<file path="config.mk">
export PLATFORM = asap7
export DESIGN_NAME = mio_bus_responder_flat
export DESIGN_NICKNAME = d
export VERILOG_FILES = /design/src/rtl/mio_bus_responder_pkg.sv /design/src/rtl/mio_bus_responder_if.sv /design/src/rtl/mio_bus_responder_addr_decode.sv /design/src/rtl/mio_bus_responder.sv /design/src/flat_wrapper.sv
export SDC_FILE = /design/constraint.sdc
export NUM_CORES = 1
export LEC_CHECK = 0
export BUFFER_PORTS_ARGS = -buffer_cell BUFx2_ASAP7_75t_R
export CAP_MARGIN = 30
export CORE_MARGIN = 1.5
export CORE_UTILIZATION = 54
export CORNER = BC
export CTS_CLUSTER_SIZE = 24
export DETAILED_ROUTE_END_ITERATION = 16
export PLACE_DENSITY = 0.81
export SLEW_MARGIN = 40
export SYNTH_ARGS = -nofsm -noshare
export SYNTH_HDL_FRONTEND = slang
export SYNTH_SLANG_ARGS = --single-unit
</file>
<file path="constraint.sdc">
# times in ps, capacitances in fF
create_clock -name clk -period 625 [get_ports clk]
set_input_delay 0 -clock clk [delete_from_list [all_inputs] [get_ports clk]]
set_output_delay 0 -clock clk [all_outputs]
set_load 2 [all_outputs]
</file>
<file path="src/rtl/mio_bus_responder_pkg.sv">
// Shared definitions for the MIO bus responder: address regions, peripheral
// base nibbles and responder FSM states.
package mio_bus_responder_pkg;

   typedef enum logic [1:0] {
      REG_RAM  = 2'd0,
      REG_CNT  = 2'd1,
      REG_GPIO = 2'd2,
      REG_NONE = 2'd3
   } region_t;

   localparam logic [3:0] CNT_BASE  = 4'hE;
   localparam logic [3:0] GPIO_BASE = 4'hF;

   typedef enum logic [1:0] {
      ST_IDLE     = 2'd0,
      ST_RAM_WAIT = 2'd1,
      ST_RESP     = 2'd2
   } state_t;

endpackage

</file>
<file path="src/rtl/mio_bus_responder_if.sv">
// CPU-side MIO request/response bundle; the CPU drives the master modport,
// the responder takes the slave modport.
interface mio_bus_if;
   logic        CPU_MIO;
   logic        mem_w;
   logic [31:0] addr;
   logic [31:0] wdata;
   logic [31:0] rdata;
   logic        MIO_ready;
   logic        bus_err;

   modport master (
      output CPU_MIO, mem_w, addr, wdata,
      input  rdata, MIO_ready, bus_err
   );

   modport slave (
      input  CPU_MIO, mem_w, addr, wdata,
      output rdata, MIO_ready, bus_err
   );
endinterface

</file>
<file path="src/rtl/mio_bus_responder_addr_decode.sv">
// Combinational region decode from the top address nibble.
module mio_addr_decode
   import mio_bus_responder_pkg::*;
(
   input  logic [3:0] addr_hi_i,
   output region_t    region_o
);

   // Any nibble with bit 3 clear is RAM; the upper half is mostly unmapped.
   always_comb begin
      region_o = REG_NONE;
      if (!addr_hi_i[3]) begin
         region_o = REG_RAM;
      end else if (addr_hi_i == CNT_BASE) begin
         region_o = REG_CNT;
      end else if (addr_hi_i == GPIO_BASE) begin
         region_o = REG_GPIO;
      end
   end

endmodule

</file>
<file path="src/rtl/mio_bus_responder.sv">
// Word-access memory/IO responder: accepts one request at a time, serves the
// data RAM through a fixed wait sequence and answers counter/GPIO directly.
module mio_bus_responder
   import mio_bus_responder_pkg::*;
#(
   parameter int RAM_AW  = 10,
   parameter int RAM_LAT = 2,
   parameter int LED_W   = 16,
   parameter int SW_W    = 16
) (
   input  logic              clk,
   input  logic              rst,
   mio_bus_if.slave          bus,
   output logic              ram_en,
   output logic              ram_we,
   output logic [RAM_AW-1:0] ram_addr,
   output logic [31:0]       ram_din,
   input  logic [31:0]       ram_dout,
   input  logic [SW_W-1:0]   sw_in,
   output logic [LED_W-1:0]  led_out
);

   localparam int WCW = (RAM_LAT > 1) ? $clog2(RAM_LAT) : 1;

   state_t             state_q, state_d;
   logic [WCW-1:0]     wait_q, wait_d;
   logic               mem_w_q, mem_w_d;
   logic               err_q, err_d;
   logic [31:0]        rdata_q, rdata_d;
   logic               ram_en_q, ram_en_d;
   logic               ram_we_q, ram_we_d;
   logic [RAM_AW-1:0]  ram_addr_q, ram_addr_d;
   logic [31:0]        ram_din_q, ram_din_d;
   logic [LED_W-1:0]   led_q, led_d;
   logic [31:0]        cnt_q, cnt_d;
   region_t            region;
   logic               unused_addr_bits;

   mio_addr_decode u_decode (
      .addr_hi_i (bus.addr[31:28]),
      .region_o  (region)
   );

   // Byte-lane bits and RAM-aliased upper bits carry no information here.
   assign unused_addr_bits = ^bus.addr;

   always_comb begin
      state_d    = state_q;
      wait_d     = wait_q;
      mem_w_d    = mem_w_q;
      err_d      = err_q;
      rdata_d    = rdata_q;
      ram_en_d   = 1'b0;
      ram_we_d   = 1'b0;
      ram_addr_d = ram_addr_q;
      ram_din_d  = ram_din_q;
      led_d      = led_q;
      cnt_d      = cnt_q + 32'd1;

      unique case (state_q)
         ST_IDLE: begin
            if (bus.CPU_MIO) begin
               mem_w_d = bus.mem_w;
               err_d   = 1'b0;
               rdata_d = '0;
               state_d = ST_RESP;
               unique case (region)
                  REG_RAM: begin
                     state_d    = ST_RAM_WAIT;
                     wait_d     = WCW'(RAM_LAT - 1);
                     ram_en_d   = 1'b1;
                     ram_we_d   = bus.mem_w;
                     ram_addr_d = bus.addr[RAM_AW+1:2];
                     ram_din_d  = bus.wdata;
                  end
                  REG_CNT: begin
                     // A load replaces this cycle's increment.
                     if (bus.mem_w) cnt_d = bus.wdata;
                     else           rdata_d = cnt_q;
                  end
                  REG_GPIO: begin
                     if (bus.mem_w) led_d = bus.wdata[LED_W-1:0];
                     else           rdata_d = 32'(sw_in);
                  end
                  default: begin
                     err_d = 1'b1;
                  end
               endcase
            end
         end
         ST_RAM_WAIT: begin
            if (wait_q == '0) begin
               state_d = ST_RESP;
               if (!mem_w_q) rdata_d = ram_dout;
            end else begin
               wait_d = wait_q - 1'b1;
            end
         end
         ST_RESP: begin
            state_d = ST_IDLE;
         end
         default: begin
            state_d = ST_IDLE;
         end
      endcase
   end

   always_ff @(posedge clk) begin
      if (rst) begin
         state_q    <= ST_IDLE;
         wait_q     <= '0;
         mem_w_q    <= 1'b0;
         err_q      <= 1'b0;
         rdata_q    <= '0;
         ram_en_q   <= 1'b0;
         ram_we_q   <= 1'b0;
         ram_addr_q <= '0;
         ram_din_q  <= '0;
         led_q      <= '0;
         cnt_q      <= '0;
      end else begin
         state_q    <= state_d;
         wait_q     <= wait_d;
         mem_w_q    <= mem_w_d;
         err_q      <= err_d;
         rdata_q    <= rdata_d;
         ram_en_q   <= ram_en_d;
         ram_we_q   <= ram_we_d;
         ram_addr_q <= ram_addr_d;
         ram_din_q  <= ram_din_d;
         led_q      <= led_d;
         cnt_q      <= cnt_d;
      end
   end

   assign bus.rdata     = rdata_q;
   assign bus.MIO_ready = (state_q == ST_RESP);
   assign bus.bus_err   = (state_q == ST_RESP) && err_q;
   assign ram_en        = ram_en_q;
   assign ram_we        = ram_we_q;
   assign ram_addr      = ram_addr_q;
   assign ram_din       = ram_din_q;
   assign led_out       = led_q;

endmodule
</file>
<file path="src/flat_wrapper.sv">
// flat-port wrapper written by rule: the top's interface ports become plain ports
module mio_bus_responder_flat import mio_bus_responder_pkg::*;
#(
   parameter int RAM_AW  = 10,
   parameter int RAM_LAT = 2,
   parameter int LED_W   = 16,
   parameter int SW_W    = 16
)
  (clk, rst, ram_en, ram_we, ram_addr, ram_din, ram_dout, sw_in, led_out, bus_CPU_MIO, bus_mem_w, bus_addr, bus_wdata, bus_rdata, bus_MIO_ready, bus_bus_err);
  mio_bus_if bus_i ();
  input  logic clk;
  input  logic rst;
  output logic ram_en;
  output logic ram_we;
  output logic [RAM_AW-1:0] ram_addr;
  output logic [31:0] ram_din;
  input  logic [31:0] ram_dout;
  input  logic [SW_W-1:0] sw_in;
  output logic [LED_W-1:0] led_out;
  input wire logic [$bits(bus_i.CPU_MIO)-1:0] bus_CPU_MIO;
  input wire logic [$bits(bus_i.mem_w)-1:0] bus_mem_w;
  input wire logic [$bits(bus_i.addr)-1:0] bus_addr;
  input wire logic [$bits(bus_i.wdata)-1:0] bus_wdata;
  output wire logic [$bits(bus_i.rdata)-1:0] bus_rdata;
  output wire logic [$bits(bus_i.MIO_ready)-1:0] bus_MIO_ready;
  output wire logic [$bits(bus_i.bus_err)-1:0] bus_bus_err;
  assign bus_i.CPU_MIO = bus_CPU_MIO;
  assign bus_i.mem_w = bus_mem_w;
  assign bus_i.addr = bus_addr;
  assign bus_i.wdata = bus_wdata;
  assign bus_rdata = bus_i.rdata;
  assign bus_MIO_ready = bus_i.MIO_ready;
  assign bus_bus_err = bus_i.bus_err;
  mio_bus_responder #(.RAM_AW(RAM_AW), .RAM_LAT(RAM_LAT), .LED_W(LED_W), .SW_W(SW_W)) u_core (.clk(clk), .rst(rst), .bus(bus_i), .ram_en(ram_en), .ram_we(ram_we), .ram_addr(ram_addr), .ram_din(ram_din), .ram_dout(ram_dout), .sw_in(sw_in), .led_out(led_out));
endmodule
</file>
==> results of run 1 <==
-- state kept, by name, summed over array words and instances, names as in the netlist --
register and count:
u_core.mem_w_q 1, u_core.led_out 16, u_core.ram_we 1, u_core.cnt_q 32, u_core.wait_q 1, u_core.state_q 2, u_core.ram_addr 10, u_core.err_q 1
u_core.ram_en 1, u_core.ram_din 32, u_core.bus.rdata 32
-- routing by layer --
layer | wire length [um] | share of wire, % | track usage, % | vias up
M7 | 0 | 0 | 0 | -
M6 | 0 | 0 | 0 | 2
M5 | 162 | 4.9 | 4.08 | 2
M4 | 509 | 15 | 5.12 | 167
M3 | 1630 | 49 | 23.0 | 1064
M2 | 1010 | 30 | 27.3 | 5104
M1 | - | - | - | 3592
-- worst min-delay path, delay by kind of cell --
kind,cells,cell delay [ps]
simple gates,1,8
buf+inv,3,39
compound gates,2,29
-- logic make-up (layout without fill, tap and decap cells) --
group,Yosys count,count (layout),share of synthesized area [%]
xor+xnor,5,5,0.864
simple gates,181,181,17.8
flops,129,129,40.5
compound gates,245,245,30.7
buf+inv,169,697,10.0
-- worst min-delay path by stage --
| stage | cells after the start | start | endpoint | slack, ps |
|---|---|---|---|---|
| 6_report | 6 | sw_in[9] | u_core.bus.rdata[9]$_SDFFE_PP0P_ | 3 |
| 5_1_grt | 6 | sw_in[8] | u_core.bus.rdata[8]$_SDFFE_PP0P_ | 2 |
| 4_1_cts | 2 | bus_wdata[2] | u_core.led_out[2]$_SDFFE_PP0P_ | -39 |
| 3_5_place_dp | 2 | bus_wdata[28] | u_core.cnt_q[28]$_SDFF_PP0_ | 19 |
| 3_3_place_gp | 2 | bus_wdata[28] | u_core.cnt_q[28]$_SDFF_PP0_ | 19 |
| 2_1_floorplan | 1 | bus_mem_w | u_core.ram_we$_SDFF_PP0_ | 3 |
-- power by group --
group          switching [mW]  internal [mW]
combinational          0.0891          0.104
sequential             0.0116          0.337
clock                   0.139          0.299
-- cells in the mapped netlist --
| cell type | count | share of area [%] |
|---|---|---|
| AO22x1 | 1 | 0.14 |
| XOR2x2 | 3 | 0.52 |
| OR3x1 | 41 | 3.9 |
| BUFx6f | 2 | 0.31 |
| OA211x2 | 76 | 9.6 |
| OR4x1 | 16 | 1.8 |
| AO21x1 | 85 | 8.0 |
| NAND2x1 | 45 | 4.2 |
| OR3x2 | 1 | 0.11 |
| AOI221x1 | 16 | 3.5 |
| AND5x1 | 2 | 0.25 |
| AO221x1 | 2 | 0.31 |
| AOI211x1 | 18 | 3.4 |
| AO21x2 | 1 | 0.11 |
| AND4x1 | 7 | 0.77 |
| DFFHQNx1 | 129 | 41 |
| XNOR2x2 | 2 | 0.35 |
| OR2x2 | 3 | 0.28 |
| AO32x1 | 13 | 1.6 |
| OR5x1 | 4 | 0.50 |
| OAI21x1 | 8 | 1.0 |
| INVx1 | 109 | 5.1 |
| AOI21x1 | 18 | 2.3 |
| AND3x1 | 18 | 1.7 |
| OR4x2 | 2 | 0.25 |
| NAND3x1 | 2 | 0.35 |
| AND2x2 | 29 | 2.7 |
| OA21x2 | 7 | 0.77 |
| BUFx3 | 2 | 0.19 |
| NOR2x1 | 11 | 1.0 |
| BUFx2 | 56 | 4.4 |
-- repair_timing --
item | 4_1_cts | 5_1_grt
hold buffers | 201 | 156
hold endpoints to repair | 127 | 91
gates resized for setup | 0 | 0
-- stage by stage --
step / setup slack, ps / hold slack, ps / util, % / instance area [um^2]
5_1_grt: 327 / 1.82 / 82.5 / 140
2_1_floorplan: 398 / 2.95 / - / 92.8
6_report: 336 / 2.84 / 82.5 / 140
3_3_place_gp: 309 / 18.7 / 62.2 / 105
4_1_cts: 309 / -39.2 / 74.9 / 127
3_5_place_dp: 313 / 18.7 / 62.3 / 105
-- layout make-up --
| class | instances | area [um^2] |
|---|---|---|
| clock inverters | 1 | 0.102 |
| clock buffers | 30 | 6.63 |
| fillers | 643 | 29.7 |
| inverters | 109 | 4.78 |
| flip-flops and latches | 129 | 37.6 |
| well taps | 96 | 2.80 |
| repair buffers | 557 | 41.7 |
| multi-input cells | 431 | 46.0 |
==> flow_summary_export.csv, run 1 <==
group,metric,value,unit
status,outcome,"complete, no violations",
place,dp.cells,959,
logic_synthesis,netlist_area,92.8,um^2
layout,final_cell_mix,"550 x BUFx2, 129 x DFFHQNx1, 108 x INVx1",
sta,rsz0062_at_grt,"false",
pwr,p_per_area,7010,nW/um^2
clock_tree,clock_path_buffers,2,
worst_hold_path,min_path_type,"in -> reg",
logic_synthesis,synth_seq_cells,129,
global_route,grt_pass1_wl,4100,um
sta,fin_crit,289,ps
flow_run,max-cap-violations,0,
sta,fin_crit_sh,46.3,%
clock_tree,clk_latency,62,ps
floorplanning,rows,48,
clock_tree,cts.sinks,129,
logic_synthesis,syn_area_per_cell,0.127,um^2
setup_path,path_depth,8,
clock_tree,tritoncts,"done",
setup_path,crit_start,"u_core.state_q[1]$_SDFFE_PP0P_",
sta,finalMaxSlewViolations,0,
layout,diodes,0,
global_route,grt_max_degree,61,
global_route,grt.overflow.total,0,
clock_tree,cts_made_buffers,17,
floorplanning,die_x,16.1,um
place,dp_hpwl,1600,um
setup_path,cp-endpoint,"u_core.bus.rdata[4]$_SDFFE_PP0P_",
sta,max_slew_margin,50.0,%
layout,drive_above_1_share,57.0,%
global_route,grtUsageTotal,12.1,%
clock_tree,h-tree-depth,4,
detailed_routing,drt-pass1-iter-count,4,
setup_path,crit_path_start_kind,"register",
sta,finalHoldViolCount,0,
setup_path,cp-end-kind,"register",
sta,skew,3.55,ps
logic_synthesis,syn-instance-count,729,
setup_path,reg2reg_depth,8,
layout,stdcell_count,1353,
logic_synthesis,post_synth_num_cell_types,31,
sta,worstMarginPinSlew,160,ps
setup_path,path_common_cell,"BUFx2",
setup_path,cp_cell_sequence,"AND3x1, BUFx3, NOR2x2, BUFx16f, AOI21x1, BUFx2, AOI221x1, BUFx2",
clock_tree,cts-root-buf,"BUFx4",
sta,max_freq,3460,MHz
setup_path,crit_slowest_cell,"DFFHQNx1",
detailed_routing,drc,0,
place,gp_congestion,0.558,
setup_path,r2r_end,"u_core.bus.rdata[4]$_SDFFE_PP0P_",
logic_synthesis,synthesis.nets,845,
detailed_routing,vias,9931,
floorplanning,fp.coreArea,169,um^2
pwr,p_leak,87.4,nW
detailed_routing,wl,3310,um
sta,setup_viol,0,
sta,tns,0,ps
detailed_routing,wl_per_cell,2.45,um
setup_path,crit_type,"reg -> reg",
setup_path,cpPeakStageDelay,58,ps
place,io_buffers,191,
detailed_routing,drtIter0Drc,255,
setup_path,worstPathArrival,347,ps
layout,area_growth,50.5,%
floorplanning,io_pins,210,
layout,final_common_cell,"BUFx2",
global_route,grt_pass1_vias,7993,
setup_path,crit_family,"buffers and inverters",
pwr,power,0.980,mW
setup_path,crit_required,682,ps
floorplanning,die_h,16.1,um
floorplanning,die_area,260,um^2
setup_path,r2r-start,"u_core.state_q[1]$_SDFFE_PP0P_",
setup_path,cp_num_buf_inv,4,
logic_synthesis,yosys_warnings,1,
setup_path,ff2ff_setup_slack,336,ps
clock_tree,cts_setup_buffers,0,
clock_tree,clk_pin_slew,12,ps
detailed_routing,ant_nets,0,
setup_path,crit_fanout,47,
logic_synthesis,ys_seq_area_share,40.5,%
layout,nets,1361,
floorplanning,initial_core_util,54.8,%
pwr,peakVddDrop,3600,uV
detailed_routing,routed_via_density,7.34,
Note: power is estimated with default switching activity, not from simulation.
==> run 2, diff against run 1 <==
Settings changed: CORE_UTILIZATION 54 to 48, PLACE_DENSITY 0.81 to 0.76.
Clock period 625 ps to 240 ps, I/O delays scaled along.
==> run 2 against run 1 <==
Effect of this change: die area grew 10%; worst setup slack lost 330 ps; fmax grew 23%; non-clock buffer count grew 20; worst hold slack lost 0.86 ps; first-iteration DRC count shrank 11%; core utilization shrank 9.5 points; sequential power grew to 2.6 times the previous value; combinational power grew to 2.6 times the previous value; largest cell class unchanged.
==> flow_summary_export.csv, run 2 (synthesis gave the netlist of run 1 again) <==
group,metric,value,unit
sta,worstMarginPinSlew,119,ps
clock_tree,cts_made_buffers,17,
clock_tree,cts_setup_buffers,0,
sta,max_slew_margin,62.8,%
clock_tree,clk_pin_slew,10,ps
layout,area_growth,50.2,%
setup_path,crit_path_start_kind,"register",
setup_path,crit_fanout,17,
detailed_routing,drc,0,
global_route,grt_pass1_vias,7964,
layout,fin_area,139,um^2
setup_path,reg2reg_depth,7,
pwr,peakVddDrop,6070,uV
detailed_routing,ant_nets,0,
flow_run,max-cap-violations,0,
setup_path,ff2ff_setup_slack,4,ps
place,dp_hpwl,1710,um
detailed_routing,vias,9449,
clock_tree,clk_latency,62,ps
detailed_routing,wl,2890,um
sta,setup_viol,0,
layout,diodes,0,
sta,hold-worst-slack,1.98,ps
global_route,grt.overflow.total,0,
global_route,grt_max_degree,48,
setup_path,r2r_end,"u_core.bus.rdata[4]$_SDFFE_PP0P_",
status,outcome,"complete, no violations",
floorplanning,fp.coreArea,191,um^2
worst_hold_path,min_path_type,"in -> reg",
floorplanning,die_x,16.9,um
setup_path,crit_start,"u_core.state_q[0]$_SDFFE_PP0P_",
place,place_area,108,um^2
worst_hold_path,hold_start,"bus_wdata[1]",
detailed_routing,wl_per_cell,2.10,um
sta,fin_crit_sh,98.2,%
setup_path,r2r-start,"u_core.state_q[0]$_SDFFE_PP0P_",
layout,nets,1381,
clock_tree,tritoncts,"done",
clock_tree,cts-root-buf,"BUFx4",
layout,final_common_cell,"BUFx2",
setup_path,cp-end-kind,"register",
clock_tree,cts.sinks,129,
setup_path,crit_required,292,ps
clock_tree,h-tree-depth,4,
layout,final_cell_mix,"549 x BUFx2, 129 x DFFHQNx1, 108 x INVx1",
layout,stdcell_count,1376,
global_route,grt_pass1_wl,4050,um
sta,finalMaxSlewViolations,0,
sta,finalHoldViolCount,0,
floorplanning,die_h,16.9,um
sta,fin_crit,236,ps
worst_hold_path,hold_depth,5,
floorplanning,rows,51,
floorplanning,initial_core_util,48.6,%
pwr,p_per_area,16600,nW/um^2
global_route,grtUsageTotal,11.0,%
floorplanning,io_pins,210,
place,dp.cells,993,
detailed_routing,drtIter0Drc,227,
layout,drive_above_1_share,57.4,%
worst_hold_path,min_to,"u_core.ram_din[1]$_SDFFE_PP0P_",
floorplanning,die_area,286,um^2
sta,skew,5.31,ps
place,io_buffers,191,
detailed_routing,routed_via_density,6.87,
sta,fin_ws,4.38,ps
sta,tns,0,ps
pwr,p_leak,87.5,nW
setup_path,crit_type,"reg -> reg",
place,pre_cts_ws,22.8,ps
layout,final_util,72.9,%
place,gp_congestion,0.557,
sta,max_freq,4240,MHz
setup_path,worstPathArrival,287,ps
pwr,power,2.31,mW
detailed_routing,drt-pass1-iter-count,4,
clock_tree,clock_path_buffers,2,
-- run 2: changes by cell type in the layout (fill, tap and decap cells not counted) --
| cell | before | now |
|---|---|---|
| BUFx6f | 2 | 7 |
| INVx3 | 0 | 1 |
| NAND2x2 | 1 | 0 |
| NOR2x2 | 2 | 1 |
| NOR2x1 | 9 | 10 |
| BUFx4f | 4 | 0 |
| BUFx2 | 550 | 549 |
| NAND2x1 | 44 | 45 |
| BUFx24 | 5 | 0 |
| BUFx3 | 3 | 24 |
| BUFx16f | 3 | 0 |
| BUFx12 | 3 | 6 |
-- run 2: power by group --
part | internal [mW] | total, mW | switching (mW) | leakage (nW)
Sequential | 0.878 | 0.904 | 0.0263 | 21.0
Clock | 0.581 | 0.911 | 0.330 | 4.84
Combinational | 0.271 | 0.494 | 0.224 | 61.6
Total | 1.73 | 2.31 | 0.580 | 87.5
-- run 2: critical path: stages, from the launching register on --
cell and delay [ps]:
DFFHQNx1 54, INVx1 24, AND2x2 44, BUFx3 39, AOI21x1 11, BUFx2 16
AOI221x1 12, BUFx2 19
-- run 2: timing repair --
item                                    in CTS  in global routing
hold buffers                               205                150
endpoints found under the setup margin       0                  0
resized for setup                            0                  0
hold endpoints to repair                   129                 97
-- run 2: routing by layer --
| layer | global-route usage, % | wire length [um] | vias to the layer above |
|---|---|---|---|
| M1 | - | - | 3629 |
| M2 | 25.5 | 1030 | 4931 |
| M3 | 20.2 | 1360 | 759 |
| M4 | 4.21 | 367 | 130 |
| M5 | 3.93 | 130 | 0 |
| M6 | 0 | 0 | 0 |
| M7 | 0 | 0 | - |
-- run 2: how the worst max path moves through the flow --
stage	cells past startpoint	slack, ps	end
after floorplan	7	13	u_core.cnt_q[25]$_SDFF_PP0_
after global placement	6	24	u_core.cnt_q[19]$_SDFF_PP0_
after detailed placement	6	23	u_core.cnt_q[19]$_SDFF_PP0_
after CTS	6	12	u_core.cnt_q[26]$_SDFF_PP0_
after global routing	7	-1	u_core.bus.rdata[4]$_SDFFE_PP0P_
final	7	4	u_core.bus.rdata[4]$_SDFFE_PP0P_
-- run 2: final cells by class --
cell class | instances | area [um^2]
clock buffer | 26 | 4.99
inverter | 109 | 4.78
sequential | 129 | 37.6
multi-input combinational | 431 | 45.9
clock inverter | 2 | 0.175
fill | 890 | 51.7
tap | 102 | 2.97
timing repair buffer | 577 | 42.9
